[src/rtl/cordic_atanh_vec_if.sv]
// Request/result and angle-table signals of the hyperbolic vectoring CORDIC.
// master: requester plus angle table; slave: the CORDIC engine.
interface cordic_atanh_vec_if;
    logic               start;
    logic signed [16:0] x_in;
    logic signed [16:0] y_in;
    logic        [4:0]  ang_idx;
    logic signed [16:0] ang_val;
    logic               busy;
    logic               done;
    logic               err;
    logic signed [16:0] z_out;

    modport master (
        output start, x_in, y_in, ang_val,
        input  ang_idx, busy, done, err, z_out
    );

    modport slave (
        input  start, x_in, y_in, ang_val,
        output ang_idx, busy, done, err, z_out
    );
endinterface

[src/rtl/cordic_atanh_vec.sv]
// Sequential hyperbolic CORDIC, vectoring mode: z = atanh(y0/x0) in [3:-13].
// Latency: done follows the start edge by 25 edges (1 edge on a domain error).
// No backpressure: start is sampled only in IDLE; starts while busy are dropped.
module cordic_atanh_vec #(
    parameter int IW       = 25,
    parameter int ZW       = 20,
    parameter int LAST_IDX = 22,
    parameter int REP_IDX  = 14
) (
    input  logic              clk,
    input  logic              rst_n,
    cordic_atanh_vec_if.slave io
);

    typedef enum logic [1:0] {IDLE = 2'd0, ITER = 2'd1, FIN = 2'd2} state_t;

    localparam logic signed [ZW-3:0] ZMAX = (ZW-2)'(65535);
    localparam logic signed [ZW-3:0] ZMIN = (ZW-2)'(-65536);

    state_t               state_q, state_d;
    logic signed [IW-1:0] x_q, y_q, x_nx, y_nx, x_sh, y_sh, dx, dy;
    logic signed [ZW-1:0] z_q, z_nx, ang_sh;
    logic signed [ZW-3:0] z_rnd;
    logic        [4:0]    idx_q, sh;
    logic                 rep_q, err_q, done_q;
    logic signed [16:0]   z_out_q, z_res;
    logic signed [17:0]   x_ext, y_ext, y_abs;
    logic                 dom_err, neg_stage, d_pos, last_iter, rep_hold;

    // Domain check on the raw operands, evaluated in the accepting cycle.
    assign x_ext   = 18'(io.x_in);
    assign y_ext   = 18'(io.y_in);
    assign y_abs   = y_ext[17] ? -y_ext : y_ext;
    assign dom_err = (x_ext <= 18'sd0) || (y_abs >= x_ext);

    // Indices 0..10 are the extended-range stages using (1 - 2^-s).
    assign neg_stage = (idx_q <= 5'd10);
    assign sh        = neg_stage ? (5'd12 - idx_q) : (idx_q - 5'd10);
    assign x_sh      = x_q >>> sh;
    assign y_sh      = y_q >>> sh;
    assign dx        = neg_stage ? (y_q - y_sh) : y_sh;
    assign dy        = neg_stage ? (x_q - x_sh) : x_sh;
    assign d_pos     = y_q[IW-1];
    assign x_nx      = d_pos ? (x_q + dx) : (x_q - dx);
    assign y_nx      = d_pos ? (y_q + dy) : (y_q - dy);
    assign ang_sh    = ZW'(io.ang_val) <<< 3;
    assign z_nx      = d_pos ? (z_q - ang_sh) : (z_q + ang_sh);

    assign last_iter = (idx_q == 5'(LAST_IDX));
    assign rep_hold  = (idx_q == 5'(REP_IDX)) && !rep_q;

    // Round half up from 16 to 13 fraction bits.
    assign z_rnd = (ZW-2)'(((ZW+1)'(z_q) + (ZW+1)'(4)) >>> 3);

    // On a domain error y_q still holds the latched numerator.
    always_comb begin
        z_res = '0;
        if (err_q) begin
            if (y_q == '0)
                z_res = '0;
            else if (y_q[IW-1])
                z_res = 17'sh10000;
            else
                z_res = 17'sh0FFFF;
        end else if (z_rnd > ZMAX) begin
            z_res = 17'sh0FFFF;
        end else if (z_rnd < ZMIN) begin
            z_res = 17'sh10000;
        end else begin
            z_res = 17'(z_rnd);
        end
    end

    always_comb begin
        state_d = state_q;
        case (state_q)
            IDLE: if (io.start) state_d = dom_err ? FIN : ITER;
            ITER: if (last_iter) state_d = FIN;
            FIN:  state_d = IDLE;
            default: state_d = IDLE;
        endcase
    end

    always_ff @(posedge clk or negedge rst_n) begin
        if (!rst_n)
            state_q <= IDLE;
        else
            state_q <= state_d;
    end

    always_ff @(posedge clk or negedge rst_n) begin
        if (!rst_n) begin
            x_q     <= '0;
            y_q     <= '0;
            z_q     <= '0;
            idx_q   <= '0;
            rep_q   <= 1'b0;
            err_q   <= 1'b0;
            done_q  <= 1'b0;
            z_out_q <= '0;
        end else begin
            done_q <= (state_q == FIN);
            case (state_q)
                IDLE: begin
                    if (io.start) begin
                        x_q   <= IW'(io.x_in) <<< 5;
                        y_q   <= IW'(io.y_in) <<< 5;
                        z_q   <= '0;
                        idx_q <= '0;
                        rep_q <= 1'b0;
                        err_q <= dom_err;
                    end
                end
                ITER: begin
                    x_q <= x_nx;
                    y_q <= y_nx;
                    z_q <= z_nx;
                    if (rep_hold)
                        rep_q <= 1'b1;
                    else if (last_iter)
                        idx_q <= '0;
                    else
                        idx_q <= idx_q + 5'd1;
                end
                FIN: z_out_q <= z_res;
                default: ;
            endcase
        end
    end

    assign io.busy    = (state_q == ITER);
    assign io.done    = done_q;
    assign io.err     = err_q;
    assign io.z_out   = z_out_q;
    assign io.ang_idx = (state_q == ITER) ? idx_q : 5'd0;

endmodule
[src/flat_wrapper.sv]
// flat-port wrapper written by rule: the top's interface ports become plain ports
module cordic_atanh_vec_flat 
#(
    parameter int IW       = 25,
    parameter int ZW       = 20,
    parameter int LAST_IDX = 22,
    parameter int REP_IDX  = 14
)
  (clk, rst_n, io_start, io_x_in, io_y_in, io_ang_val, io_ang_idx, io_busy, io_done, io_err, io_z_out);
  cordic_atanh_vec_if io_i ();
  input  logic clk;
  input  logic rst_n;
  input wire logic [$bits(io_i.start)-1:0] io_start;
  input wire logic [$bits(io_i.x_in)-1:0] io_x_in;
  input wire logic [$bits(io_i.y_in)-1:0] io_y_in;
  input wire logic [$bits(io_i.ang_val)-1:0] io_ang_val;
  output wire logic [$bits(io_i.ang_idx)-1:0] io_ang_idx;
  output wire logic [$bits(io_i.busy)-1:0] io_busy;
  output wire logic [$bits(io_i.done)-1:0] io_done;
  output wire logic [$bits(io_i.err)-1:0] io_err;
  output wire logic [$bits(io_i.z_out)-1:0] io_z_out;
  assign io_i.start = io_start;
  assign io_i.x_in = io_x_in;
  assign io_i.y_in = io_y_in;
  assign io_i.ang_val = io_ang_val;
  assign io_ang_idx = io_i.ang_idx;
  assign io_busy = io_i.busy;
  assign io_done = io_i.done;
  assign io_err = io_i.err;
  assign io_z_out = io_i.z_out;
  cordic_atanh_vec #(.IW(IW), .ZW(ZW), .LAST_IDX(LAST_IDX), .REP_IDX(REP_IDX)) u_core (.clk(clk), .rst_n(rst_n), .io(io_i));
endmodule
[config.mk]
export PLATFORM = ihp-sg13g2
export DESIGN_NAME = cordic_atanh_vec_flat
export DESIGN_NICKNAME = d
export VERILOG_FILES = /design/src/rtl/cordic_atanh_vec_if.sv /design/src/rtl/cordic_atanh_vec.sv /design/src/flat_wrapper.sv
export SDC_FILE = /design/constraint.sdc
export NUM_CORES = 1
export LEC_CHECK = 0
export ABC_AREA = 1
export ABC_CLOCK_PERIOD_IN_PS = 11610
export BUFFER_PORTS_ARGS = -buffer_cell sg13g2_buf_4
export CELL_PAD_IN_SITES_DETAIL_PLACEMENT = 1
export CELL_PAD_IN_SITES_GLOBAL_PLACEMENT = 2
export CORE_ASPECT_RATIO = 0.6
export CORE_MARGIN = 22
export CORE_UTILIZATION = 40
export CTS_CLUSTER_SIZE = 8
export DETAILED_ROUTE_END_ITERATION = 12
export GPL_TIMING_DRIVEN = 0
export MAX_ROUTING_LAYER = Metal4
export PLACE_DENSITY = 0.88
export SLEW_MARGIN = 20
export SYNTH_ARGS = -nofsm -noshare
export SYNTH_HDL_FRONTEND = slang
export SYNTH_SLANG_ARGS = --single-unit
[constraint.sdc]
create_clock -name clk -period 11.61 [get_ports clk]
set_input_delay 1.7415 -clock clk [delete_from_list [all_inputs] [get_ports clk]]
set_output_delay 1.7415 -clock clk [all_outputs]
set_load 0.02 [all_outputs]
==> results of run 1 <==
-- final timing paths --
| kind | startpoint | end | slack (ns) | cells after the start |
|---|---|---|---|---|
| setup reg to reg | u_core.idx_q[0]$_DFFE_PN0P_ | u_core.x_q[21]$_DFFE_PN0P_ | 4.52 | 47 |
| hold reg to reg | u_core.io.z_out[9]$_DFFE_PN0P_ | u_core.io.z_out[9]$_DFFE_PN0P_ | 0.30 | 2 |
| hold / removal | u_core.io.z_out[9]$_DFFE_PN0P_ | u_core.io.z_out[9]$_DFFE_PN0P_ | 0.30 | 2 |
| min in group asynchronous | rst_n | u_core.z_q[15]$_DFFE_PN0P_ | 2.14 | 3 |
| max in group asynchronous | rst_n | u_core.z_q[8]$_DFFE_PN0P_ | 8.73 | 6 |
| setup / recovery | u_core.idx_q[0]$_DFFE_PN0P_ | u_core.x_q[21]$_DFFE_PN0P_ | 4.52 | 47 |
-- cells by family after synthesis --
logic type	after synthesis
and+or+nand+nor	1284
DFF	94
muxes	3
AOI/OAI and AO/OA	470
buffers and inverters	417
xor gates and xnor gates	120
-- layer usage --
layer | vias to the layer above | track usage (%) | routed length (um)
Metal3 | 524 | 26.1 | 47500
Metal2 | 7894 | 27.9 | 38700
Metal1 | 8092 | - | -
Metal5 | - | - | 0
Metal4 | 0 | 0.0402 | 3510
-- cell usage after synthesis --
library cell	number	area, um2
nor2_1	229	1660
mux2_1	3	54.4
and2_1	7	63.5
nand2_2	88	958
a21oi_1	167	1520
o21ai_1	222	2010
nor4_1	5	54.4
nand2b_1	100	907
nand4_1	8	87.1
buf_4	15	218
inv_2	3	21.8
a21o_1	15	191
or2_1	8	72.6
inv_1	263	1430
xor2_1	33	479
dfrbpq_1	94	4600
nor2b_1	30	272
a21oi_2	10	145
a22oi_1	56	608
buf_8	13	307
nand2_1	543	3940
nor2b_2	3	38.1
nand2b_2	5	72.6
buf_2	27	245
nor2_2	18	196
xnor2_1	87	1260
buf_16	8	363
nand3b_1	16	203
inv_4	1	10.9
nor3_1	6	54.4
nand3_1	218	1980
buf_1	87	631
-- cell type report --
cell class / count / area [um2] / share of cell area (%)
multi-input combinational: 1877 / 16800 / 61.5
clock inverter: 2 / 10.9 / 0.0398
sequential: 94 / 4600 / 16.8
buffer: 150 / 1760 / 6.45
timing repair buffer: 187 / 1910 / 6.98
inverter: 267 / 1460 / 5.35
clock buffer: 17 / 771 / 2.82
-- worst max-delay path, delay by kind of cell, from the launching register on --
family / cells / cell delay (ns)
AOI/OAI and AO/OA: 11 / 1.58
xor gates and xnor gates: 4 / 0.82
and+or+nand+nor: 22 / 2.24
DFF: 1 / 0.22
buffers and inverters: 10 / 2.09
-- layout by cell type, fill, tap and decap left out, drive strengths merged, types with 16 or more instances in the layout --
cell type,synthesis,routed
xnor2,87,87
nand2,631,631
nand3,218,218
dfrbpq,94,94
xor2,33,33
inv,267,269
a21oi,177,177
nor2,247,247
o21ai,222,222
nand2b,105,105
buf,150,354
a22oi,56,56
nor2b,33,33
nand3b,16,16
-- flip-flops by register name, indices dropped and copies added (netlist names) --
name,count
u_core.idx_q,5
u_core.io.done,1
u_core.y_q,25
u_core.io.z_out,17
u_core.state_q,2
u_core.z_q,17
u_core.x_q,25
u_core.io.err,1
u_core.rep_q,1
-- stage by stage --
step	setup slack [ns]	area, um2	utilization (%)	hold slack [ns]	cells
floorplan	7.53	24700	-	0.279	2388
global placement	6.67	25800	42.6	0.291	2464
detailed placement	4.86	26600	43.9	0.292	2573
CTS	4.82	27300	45.2	0.301	2592
global route	4.13	27400	45.2	0.311	2594
finish	4.52	27400	45.2	0.299	2594
==> results.sh, run 1 <==
export IMPL_postSynthAreaPerCell_um2=10.3
export IMPL_violations="max-fanout violations"
export IMPL_clockRootBuffer="buf_16"
export IMPL_clock_skew_ns=0.0112
export IMPL_dominant_combinational_cell_family_by_area_after_synthesis="simple AND/OR/NAND/NOR gates"
export IMPL_post_route_drc_violation_count=0
export IMPL_syn_area_um2=24700
export IMPL_drt_pre_antenna_iters=5
export IMPL_finalHoldViolations=0
export IMPL_route_detailed_wl_per_inst_um=34.6
export IMPL_cts_resized=0
export IMPL_postRouteAntennaNets=0
export IMPL_dr_total_vias=16500
export IMPL_worst_slew_pin_slew_ns=0.492
export IMPL_post_dp_hpwl_um=77300
export IMPL_synthSimpleGateAreaFrac_pct=42.8
export IMPL_cts_root_to_sink_buffers=2
export IMPL_synth_cell_types=32
export IMPL_critical_path_required_ns=11.70
export IMPL_cts_inserted_buffers=17
export IMPL_synthesis_instances=2388
export IMPL_ctsHoldBuffers=0
export IMPL_boundaryPins=79
export IMPL_critPathMaxStageDelay_ns=0.35
export IMPL_chipWidth_um=365
export IMPL_buffer_ports_inserted=76
export IMPL_fp_row_count=50
export IMPL_worst_setup_path_end_kind="flip-flop"
export IMPL_critical_path_peak_fanout=8
export IMPL_setup_violations=0
export IMPL_clkSlewWorstSetupHoldPaths_ns=0.03
export IMPL_via_count_of_the_first_global_routing_pass=17100
export IMPL_h_tree_depth=4
export IMPL_chipHeight_um=236
export IMPL_dieArea_um2=86200
export IMPL_setup_repair_after_global_routing_missed_its_margin="no"
export IMPL_synth_compound_gate_area_share_pct=18.1
export IMPL_hold_path_class="flip-flop to flip-flop"
export IMPL_drive_above_1_share_pct=10.9
export IMPL_finalSetupTns_ns=0
export IMPL_avgViaCountPerCell=6.36
export IMPL_min_period_ns=7.09
export IMPL_clock_sinks=94
export IMPL_num_fill_cells=4842
export IMPL_critical_path_startpoint_type="flip-flop"
export IMPL_number_of_violations_reported_at_the_end_of_detailed_routing_iteration_0=1136
export IMPL_crit_type="flip-flop to flip-flop"
export IMPL_globalRouteOverflowTotal=0
export IMPL_timing_max_slew_rel_slack_pct=80.4
export IMPL_fin_nets=2648
export IMPL_final_max_slew_viol_count=0
export IMPL_drv_cap=0
export IMPL_drt_wl_total_um=89700
export IMPL_synth_net_count=2442
export IMPL_timing_critical_path_arrival_ns=7.18
export IMPL_grt_max_degree=17
export IMPL_cts_tree="done"
export IMPL_number_of_max_fanout_violations_in_the_final_report=1
export IMPL_synth_xor_xnor_area_share_pct=7.06
export IMPL_min_period_over_period_pct=61.1
export IMPL_slowest_stage="buf_1"
export IMPL_synth_yosys_seq_area_share_pct=18.7
export IMPL_status="finished, violations left"
export IMPL_antenna_found_initial=0
export IMPL_fmax_mhz=141
export IMPL_initial_core_util_pct=40.8
export IMPL_core_area_um2=60500
export IMPL_area_growth_pct=10.9
export IMPL_share_of_synthesized_area_spent_on_multiplexers_pct=0.221
export IMPL_weighted_congestion_at_the_end_of_routability_driven_global_placement=0.791
export IMPL_cts_repair_timing_setup_buffer_count=0
export IMPL_cell_occurring_most_often_along_the_worst_timing_path="nand2_1"
export IMPL_global_route_usage_total_pct=18.7
export IMPL_worstSkewPairLatency_ns=0.23
export IMPL_grt_pass1_wl_um=130000
export IMPL_flip_flop_and_latch_count_after_synthesis=94
export IMPL_synthesis_yosys_warnings=1
export IMPL_antenna_diode_count=0
export IMPL_tap_cell_count=0
Power of run 1 is not shown: default switching activity piles up to over one toggle a cycle in this logic, so the estimate is an artifact.
==> run 2, diff against run 1 <==
--- a/config.mk
+++ b/config.mk
@@ -5,8 +5,8 @@
 export SDC_FILE = /design/constraint.sdc
 export NUM_CORES = 1
 export LEC_CHECK = 0
-export ABC_AREA = 1
-export ABC_CLOCK_PERIOD_IN_PS = 11610
+export ABC_AREA = 0
+export ABC_CLOCK_PERIOD_IN_PS = 7400
 export BUFFER_PORTS_ARGS = -buffer_cell sg13g2_buf_4
 export CELL_PAD_IN_SITES_DETAIL_PLACEMENT = 1
 export CELL_PAD_IN_SITES_GLOBAL_PLACEMENT = 2
@@ -17,7 +17,7 @@
 export DETAILED_ROUTE_END_ITERATION = 12
 export GPL_TIMING_DRIVEN = 0
 export MAX_ROUTING_LAYER = Metal4
-export PLACE_DENSITY = 0.88
+export PLACE_DENSITY = 0.84
 export SLEW_MARGIN = 20
 export SYNTH_ARGS = -nofsm -noshare
 export SYNTH_HDL_FRONTEND = slang
==> constraint.sdc (replaced) <==
create_clock -name clk -period 7.4 [get_ports clk]
set_input_delay 1.11 -clock clk [delete_from_list [all_inputs] [get_ports clk]]
set_output_delay 1.11 -clock clk [all_outputs]
set_load 0.02 [all_outputs]
==> results.sh, run 2 <==
export IMPL_status="finished, violations left"
export IMPL_violations="max-fanout violations"
export IMPL_min_period_ns=7.05
export IMPL_h_tree_depth=4
export IMPL_reg2reg_to="u_core.y_q[24]$_DFFE_PN0P_"
export IMPL_synthesis_instances=2791
export IMPL_synth_cell_types=43
export IMPL_tap_cell_count=0
export IMPL_syn_area_um2=32100
export IMPL_min_from="u_core.io.z_out[16]$_DFFE_PN0P_"
export IMPL_cts_root_to_sink_buffers=2
export IMPL_postSynthAreaPerCell_um2=11.5
export IMPL_slowest_stage="buf_1"
export IMPL_chipWidth_um=410
export IMPL_number_of_violations_reported_at_the_end_of_detailed_routing_iteration_0=1831
export IMPL_yosysTopAreaCellShare_pct=14.3
export IMPL_fmax_mhz=142
export IMPL_critical_path_startpoint_type="flip-flop"
export IMPL_flip_flop_and_latch_count_after_synthesis=94
export IMPL_initial_core_util_pct=40.8
export IMPL_leading_cell_type_in_the_layout_fill_and_taps_excluded="buf_1"
export IMPL_most_common_layout_cells="buf_1 (389), nand2_1 (306), o21ai_1 (295), nor2_1 (234), a21oi_1 (205)"
export IMPL_via_count_of_the_first_global_routing_pass=22300
export IMPL_postRouteAntennaNets=0
export IMPL_critical_path_peak_fanout=8
export IMPL_timing_hold_worst_endpoint="u_core.io.z_out[16]$_DFFE_PN0P_"
export IMPL_r2r_worst_path_cells=43
export IMPL_synthMostInstantiatedCell="nand2_1"
export IMPL_crit_type="flip-flop to flip-flop"
export IMPL_avgViaCountPerCell=7.17
export IMPL_drt_pre_antenna_iters=5
export IMPL_critical_path_required_ns=7.48
export IMPL_number_of_max_fanout_violations_in_the_final_report=1
export IMPL_worst_setup_path_end_kind="flip-flop"
export IMPL_hold_path_class="flip-flop to flip-flop"
export IMPL_cts_inserted_buffers=17
export IMPL_synth_net_count=2845
export IMPL_stdcell_count=3066
export IMPL_cell_occurring_most_often_along_the_worst_timing_path="buf_1"
export IMPL_dieArea_um2=108000
export IMPL_finalSetupTns_ns=0
export IMPL_synth_cells_most_frequent="nand2_1 (306), o21ai_1 (295), nor2_1 (234)"
export IMPL_synthesis_yosys_warnings=1
export IMPL_buffer_ports_inserted=64
export IMPL_min_period_over_period_pct=95.2
export IMPL_setup_repair_after_global_routing_missed_its_margin="no"
export IMPL_post_route_drc_violation_count=0
export IMPL_weighted_congestion_at_the_end_of_routability_driven_global_placement=0.752
export IMPL_grt_pass1_wl_um=180000
export IMPL_ctsHoldBuffers=0
export IMPL_antenna_found_initial=0
export IMPL_timing_max_slew_rel_slack_pct=71.0
export IMPL_most_common_flop_cell_mapped_by_yosys="dfrbpq_1"
export IMPL_final_max_slew_viol_count=0
export IMPL_rr_startpoint="u_core.idx_q[0]$_DFFE_PN0P_"
export IMPL_antenna_diode_count=0
export IMPL_drive_above_1_share_pct=10.9
export IMPL_dr_total_vias=22000
export IMPL_globalRouteOverflowTotal=0
export IMPL_clkSlewWorstSetupHoldPaths_ns=0.03
export IMPL_worstSkewPairLatency_ns=0.24
export IMPL_timing_critical_path_arrival_ns=7.13
export IMPL_chipHeight_um=263
export IMPL_clockRootBuffer="buf_16"
export IMPL_worst_slew_pin_slew_ns=0.728
export IMPL_core_area_um2=78700
export IMPL_drt_wl_total_um=126000
export IMPL_cts_tree="done"
export IMPL_post_place_cells=3042
export IMPL_boundaryPins=79
export IMPL_fin_nets=3120
export IMPL_route_detailed_wl_per_inst_um=41.0
export IMPL_area_growth_pct=9.81
export IMPL_global_route_usage_total_pct=20.5
export IMPL_post_dp_hpwl_um=106000
export IMPL_fp_row_count=57
export IMPL_critPathMaxStageDelay_ns=0.27
export IMPL_r2r_setup_slk_ns=0.35
export IMPL_clock_skew_ns=0.0179
export IMPL_top_regs="u_core.x_q (25), u_core.y_q (25)"
export IMPL_synthTopCellsByArea="dfrbpq_1 (14%), o21ai_1 (8.3%), nand2_1 (6.9%)"
export IMPL_num_fill_cells=6089
export IMPL_grt_max_degree=17
export IMPL_setup_violations=0
export IMPL_whs_path_depth=2
export IMPL_drv_cap=0
export IMPL_clock_sinks=94
export IMPL_synth_top_area_cell="dfrbpq_1"
export IMPL_finalHoldViolations=0
export IMPL_synth_yosys_seq_area_share_pct=14.3
run 2: cells by family after synthesis:
family / synth area share, %
muxes: 6.83
buffers and inverters: 14.4
AOI/OAI and AO/OA: 23.7
DFF: 14.3
xor gates and xnor gates: 6.60
and+or+nand+nor: 34.1
run 2: layout make-up:
type,count,area [um2],share of cell area (%)
sequential,94,4600,13.1
multi-input combinational,2185,22900,64.9
timing repair buffer,256,2360,6.71
clock inverter,2,10.9,0.0309
clock buffer,17,771,2.19
buffer,384,3920,11.1
inverter,128,709,2.01
run 2: per-layer routing:
metal	wire length, um	global-route usage, %
Metal3	68500	29.4
Metal4	5810	0.189
Metal5	0	-
Metal2	51300	29.5
run 2: repair_timing:
action,4_1_cts,5_1_grt
pin swaps,3,4
cloned,0,0
resized for setup,3,9
setup buffers,2,3
endpoints found under the setup margin,5,10
run 2: critical path: cells and delay by family (launching register included):
| family | cells | cell delay, ns |
|---|---|---|
| compound gates | 5 | 0.67 |
| simple gates | 10 | 1.33 |
| xor+xnor | 1 | 0.13 |
| buf+inv | 27 | 4.58 |
| flops | 1 | 0.18 |
run 2: through the flow:
| stage | utilization, % | setup WS (ns) | hold WS, ns | instance area [um2] |
|---|---|---|---|---|
| 2_1_floorplan | - | 2.62 | 0.266 | 32100 |
| 3_3_place_gp | 42.0 | 1.35 | 0.281 | 33000 |
| 3_5_place_dp | 43.7 | -0.225 | 0.288 | 34400 |
| 4_1_cts | 44.7 | 0.0406 | 0.296 | 35200 |
| 5_1_grt | 44.8 | 0.00768 | 0.311 | 35300 |
| 6_report | 44.8 | 0.352 | 0.294 | 35300 |
run 2: worst max path at each step:
stage | from | to | slack (ns) | cells past startpoint
2_1_floorplan | u_core.idx_q[0]$_DFFE_PN0P_ | u_core.y_q[24]$_DFFE_PN0P_ | 2.62 | 43
3_3_place_gp | u_core.idx_q[0]$_DFFE_PN0P_ | u_core.y_q[23]$_DFFE_PN0P_ | 1.35 | 43
3_5_place_dp | u_core.idx_q[0]$_DFFE_PN0P_ | u_core.y_q[24]$_DFFE_PN0P_ | -0.22 | 42
4_1_cts | u_core.idx_q[0]$_DFFE_PN0P_ | u_core.y_q[24]$_DFFE_PN0P_ | 0.04 | 47
5_1_grt | u_core.idx_q[0]$_DFFE_PN0P_ | u_core.y_q[24]$_DFFE_PN0P_ | 0.008 | 43
6_report | u_core.idx_q[0]$_DFFE_PN0P_ | u_core.y_q[24]$_DFFE_PN0P_ | 0.35 | 43
Power of run 2 is left out for the same reason.
==> run 3, diff against run 2 <==
--- a/config.mk
+++ b/config.mk
@@ -6,7 +6,7 @@
 export NUM_CORES = 1
 export LEC_CHECK = 0
 export ABC_AREA = 0
-export ABC_CLOCK_PERIOD_IN_PS = 7400
+export ABC_CLOCK_PERIOD_IN_PS = 7200
 export BUFFER_PORTS_ARGS = -buffer_cell sg13g2_buf_4
 export CELL_PAD_IN_SITES_DETAIL_PLACEMENT = 1
 export CELL_PAD_IN_SITES_GLOBAL_PLACEMENT = 2
==> constraint.sdc (replaced) <==
create_clock -name clk -period 7.2 [get_ports clk]
set_input_delay 1.08 -clock clk [delete_from_list [all_inputs] [get_ports clk]]
set_output_delay 1.08 -clock clk [all_outputs]
set_load 0.02 [all_outputs]
==> results.sh, run 3 (synthesized netlist as in run 2, its figures left out) <==
export IMPL_clockRootBuffer="buf_16"
export IMPL_final_core_util_pct=44.9
export IMPL_drt_pre_antenna_iters=5
export IMPL_globalRouteOverflowTotal=0
export IMPL_critical_path_startpoint_type="flip-flop"
export IMPL_critical_path_required_ns=7.29
export IMPL_setup_violations=0
export IMPL_clock_sinks=94
export IMPL_finalSetupTns_ns=0
export IMPL_chipWidth_um=410
export IMPL_post_dp_hpwl_um=106000
export IMPL_min_period_ns=6.91
export IMPL_timing_critical_path_arrival_ns=7.00
export IMPL_drt_wl_total_um=126000
export IMPL_dieArea_um2=108000
export IMPL_worst_setup_endpoint="u_core.y_q[24]$_DFFE_PN0P_"
export IMPL_min_period_over_period_pct=96.0
export IMPL_r2r_worst_path_cells=43
export IMPL_r2r_setup_slk_ns=0.29
export IMPL_postRouteAntennaNets=0
export IMPL_violations="max-fanout violations"
export IMPL_via_count_of_the_first_global_routing_pass=22300
export IMPL_critical_path_peak_fanout=8
export IMPL_clock_skew_ns=0.0213
export IMPL_core_area_um2=78700
export IMPL_slowest_stage="buf_1"
export IMPL_fmax_mhz=145
export IMPL_most_common_layout_cells="buf_1 (389), nand2_1 (305), o21ai_1 (295), nor2_1 (234), a21oi_1 (205)"
export IMPL_worstSkewPairLatency_ns=0.24
export IMPL_initial_core_util_pct=40.8
export IMPL_global_route_usage_total_pct=20.5
export IMPL_antenna_diode_count=0
export IMPL_ctsHoldBuffers=0
export IMPL_finalHoldViolations=0
export IMPL_post_route_drc_violation_count=0
export IMPL_final_max_slew_viol_count=0
export IMPL_h_tree_depth=4
export IMPL_cts_tree="done"
export IMPL_avgViaCountPerCell=7.14
export IMPL_cell_occurring_most_often_along_the_worst_timing_path="buf_1"
export IMPL_tap_cell_count=0
export IMPL_grt_max_degree=17
export IMPL_dr_total_vias=21900
export IMPL_top_regs="u_core.x_q (25), u_core.y_q (25)"
export IMPL_clkSlewWorstSetupHoldPaths_ns=0.03
export IMPL_route_detailed_wl_per_inst_um=41.0
export IMPL_area_growth_pct=10.1
export IMPL_status="finished, violations left"
export IMPL_drv_cap=0
export IMPL_number_of_max_fanout_violations_in_the_final_report=1
export IMPL_worst_slew_pin_slew_ns=0.720
export IMPL_rr_startpoint="u_core.idx_q[0]$_DFFE_PN0P_"
export IMPL_buffer_ports_inserted=64
export IMPL_weighted_congestion_at_the_end_of_routability_driven_global_placement=0.752
export IMPL_cts_root_to_sink_buffers=2
export IMPL_fp_row_count=57
export IMPL_number_of_violations_reported_at_the_end_of_detailed_routing_iteration_0=1713
export IMPL_critPathMaxStageDelay_ns=0.26
export IMPL_dr_wl_metal4_um=5220
export IMPL_drive_above_1_share_pct=11.1
export IMPL_metal2Wirelength_um=52100
export IMPL_timing_max_slew_rel_slack_pct=71.3
export IMPL_metal3_routed_wl_um=68600
export IMPL_antenna_found_initial=0
export IMPL_cts_inserted_buffers=17
export IMPL_reg2reg_to="u_core.y_q[24]$_DFFE_PN0P_"
export IMPL_fin_nets=3126
export IMPL_crit_type="flip-flop to flip-flop"
export IMPL_chipHeight_um=263
export IMPL_origin_of_the_worst_setup_path="u_core.idx_q[0]$_DFFE_PN0P_"
export IMPL_hold_path_class="flip-flop to flip-flop"
export IMPL_grt_pass1_wl_um=180000
export IMPL_leading_cell_type_in_the_layout_fill_and_taps_excluded="buf_1"
export IMPL_worst_setup_path_end_kind="flip-flop"
export IMPL_boundaryPins=79
[run 3: changes by cell type in the layout (fill, tap and decap cells not counted)]
cell     delta
buf_2       +2
nand2_2     +1
nand2_1     -1
buf_4       +4
[run 3: cell type report]
class | instances | area (um2)
Fill cell | 6083 | 43400
Multi-Input combinational cell | 2185 | 22900
Sequential cell | 94 | 4600
Buffer | 384 | 3920
Timing Repair Buffer | 262 | 2440
Clock buffer | 17 | 771
Inverter | 128 | 709
Clock inverter | 2 | 10.9
[run 3: per-layer routing]
metal | global-route usage (%) | share of wire, % | up-vias
Metal1 | - | - | 10400
Metal2 | 29.5 | 41 | 10700
Metal3 | 29.4 | 54 | 872
Metal4 | 0.189 | 4.1 | 0
Metal5 | - | 0 | -
[run 3: what timing repair did]
| item | CTS | global route |
|---|---|---|
| endpoints found under the setup margin | 8 | 8 |
| resized for setup | 6 | 15 |
| pin swaps | 3 | 7 |
| cloned | 0 | 0 |
| setup buffers | 2 | 9 |
[run 3: worst min-delay path by stage]
| stage | start | end | slack, ns | cells past startpoint |
|---|---|---|---|---|
| 2_1_floorplan | u_core.z_q[12]$_DFFE_PN0P_ | u_core.io.z_out[9]$_DFFE_PN0P_ | 0.27 | 2 |
| 3_3_place_gp | u_core.io.z_out[16]$_DFFE_PN0P_ | u_core.io.z_out[16]$_DFFE_PN0P_ | 0.28 | 2 |
| 3_5_place_dp | u_core.io.z_out[16]$_DFFE_PN0P_ | u_core.io.z_out[16]$_DFFE_PN0P_ | 0.29 | 2 |
| 4_1_cts | u_core.io.z_out[16]$_DFFE_PN0P_ | u_core.io.z_out[16]$_DFFE_PN0P_ | 0.30 | 2 |
| 5_1_grt | u_core.z_q[11]$_DFFE_PN0P_ | u_core.io.z_out[8]$_DFFE_PN0P_ | 0.31 | 2 |
| 6_report | u_core.io.z_out[16]$_DFFE_PN0P_ | u_core.io.z_out[16]$_DFFE_PN0P_ | 0.29 | 2 |
[run 3: per-stage QoR]
stage / worst slack, ns / area, um2 / cells / hold WS, ns
after floorplan: 2.42 / 32100 / 2791 / 0.266
after global placement: 1.15 / 33000 / 2855 / 0.281
after detailed placement: -0.425 / 34400 / 3042 / 0.288
after CTS: 0.0336 / 35200 / 3063 / 0.296
after global routing: -0.0239 / 35300 / 3072 / 0.311
final: 0.287 / 35300 / 3072 / 0.295
[run 3: worst max-delay path, delay by kind of cell (launching register included)]
family          cells  cell delay [ns]
simple gates       10             1.33
xor+xnor            1             0.13
flops               1             0.18
compound gates      5             0.67
buf+inv            27             4.40
Power of run 3 is left out for the same reason.
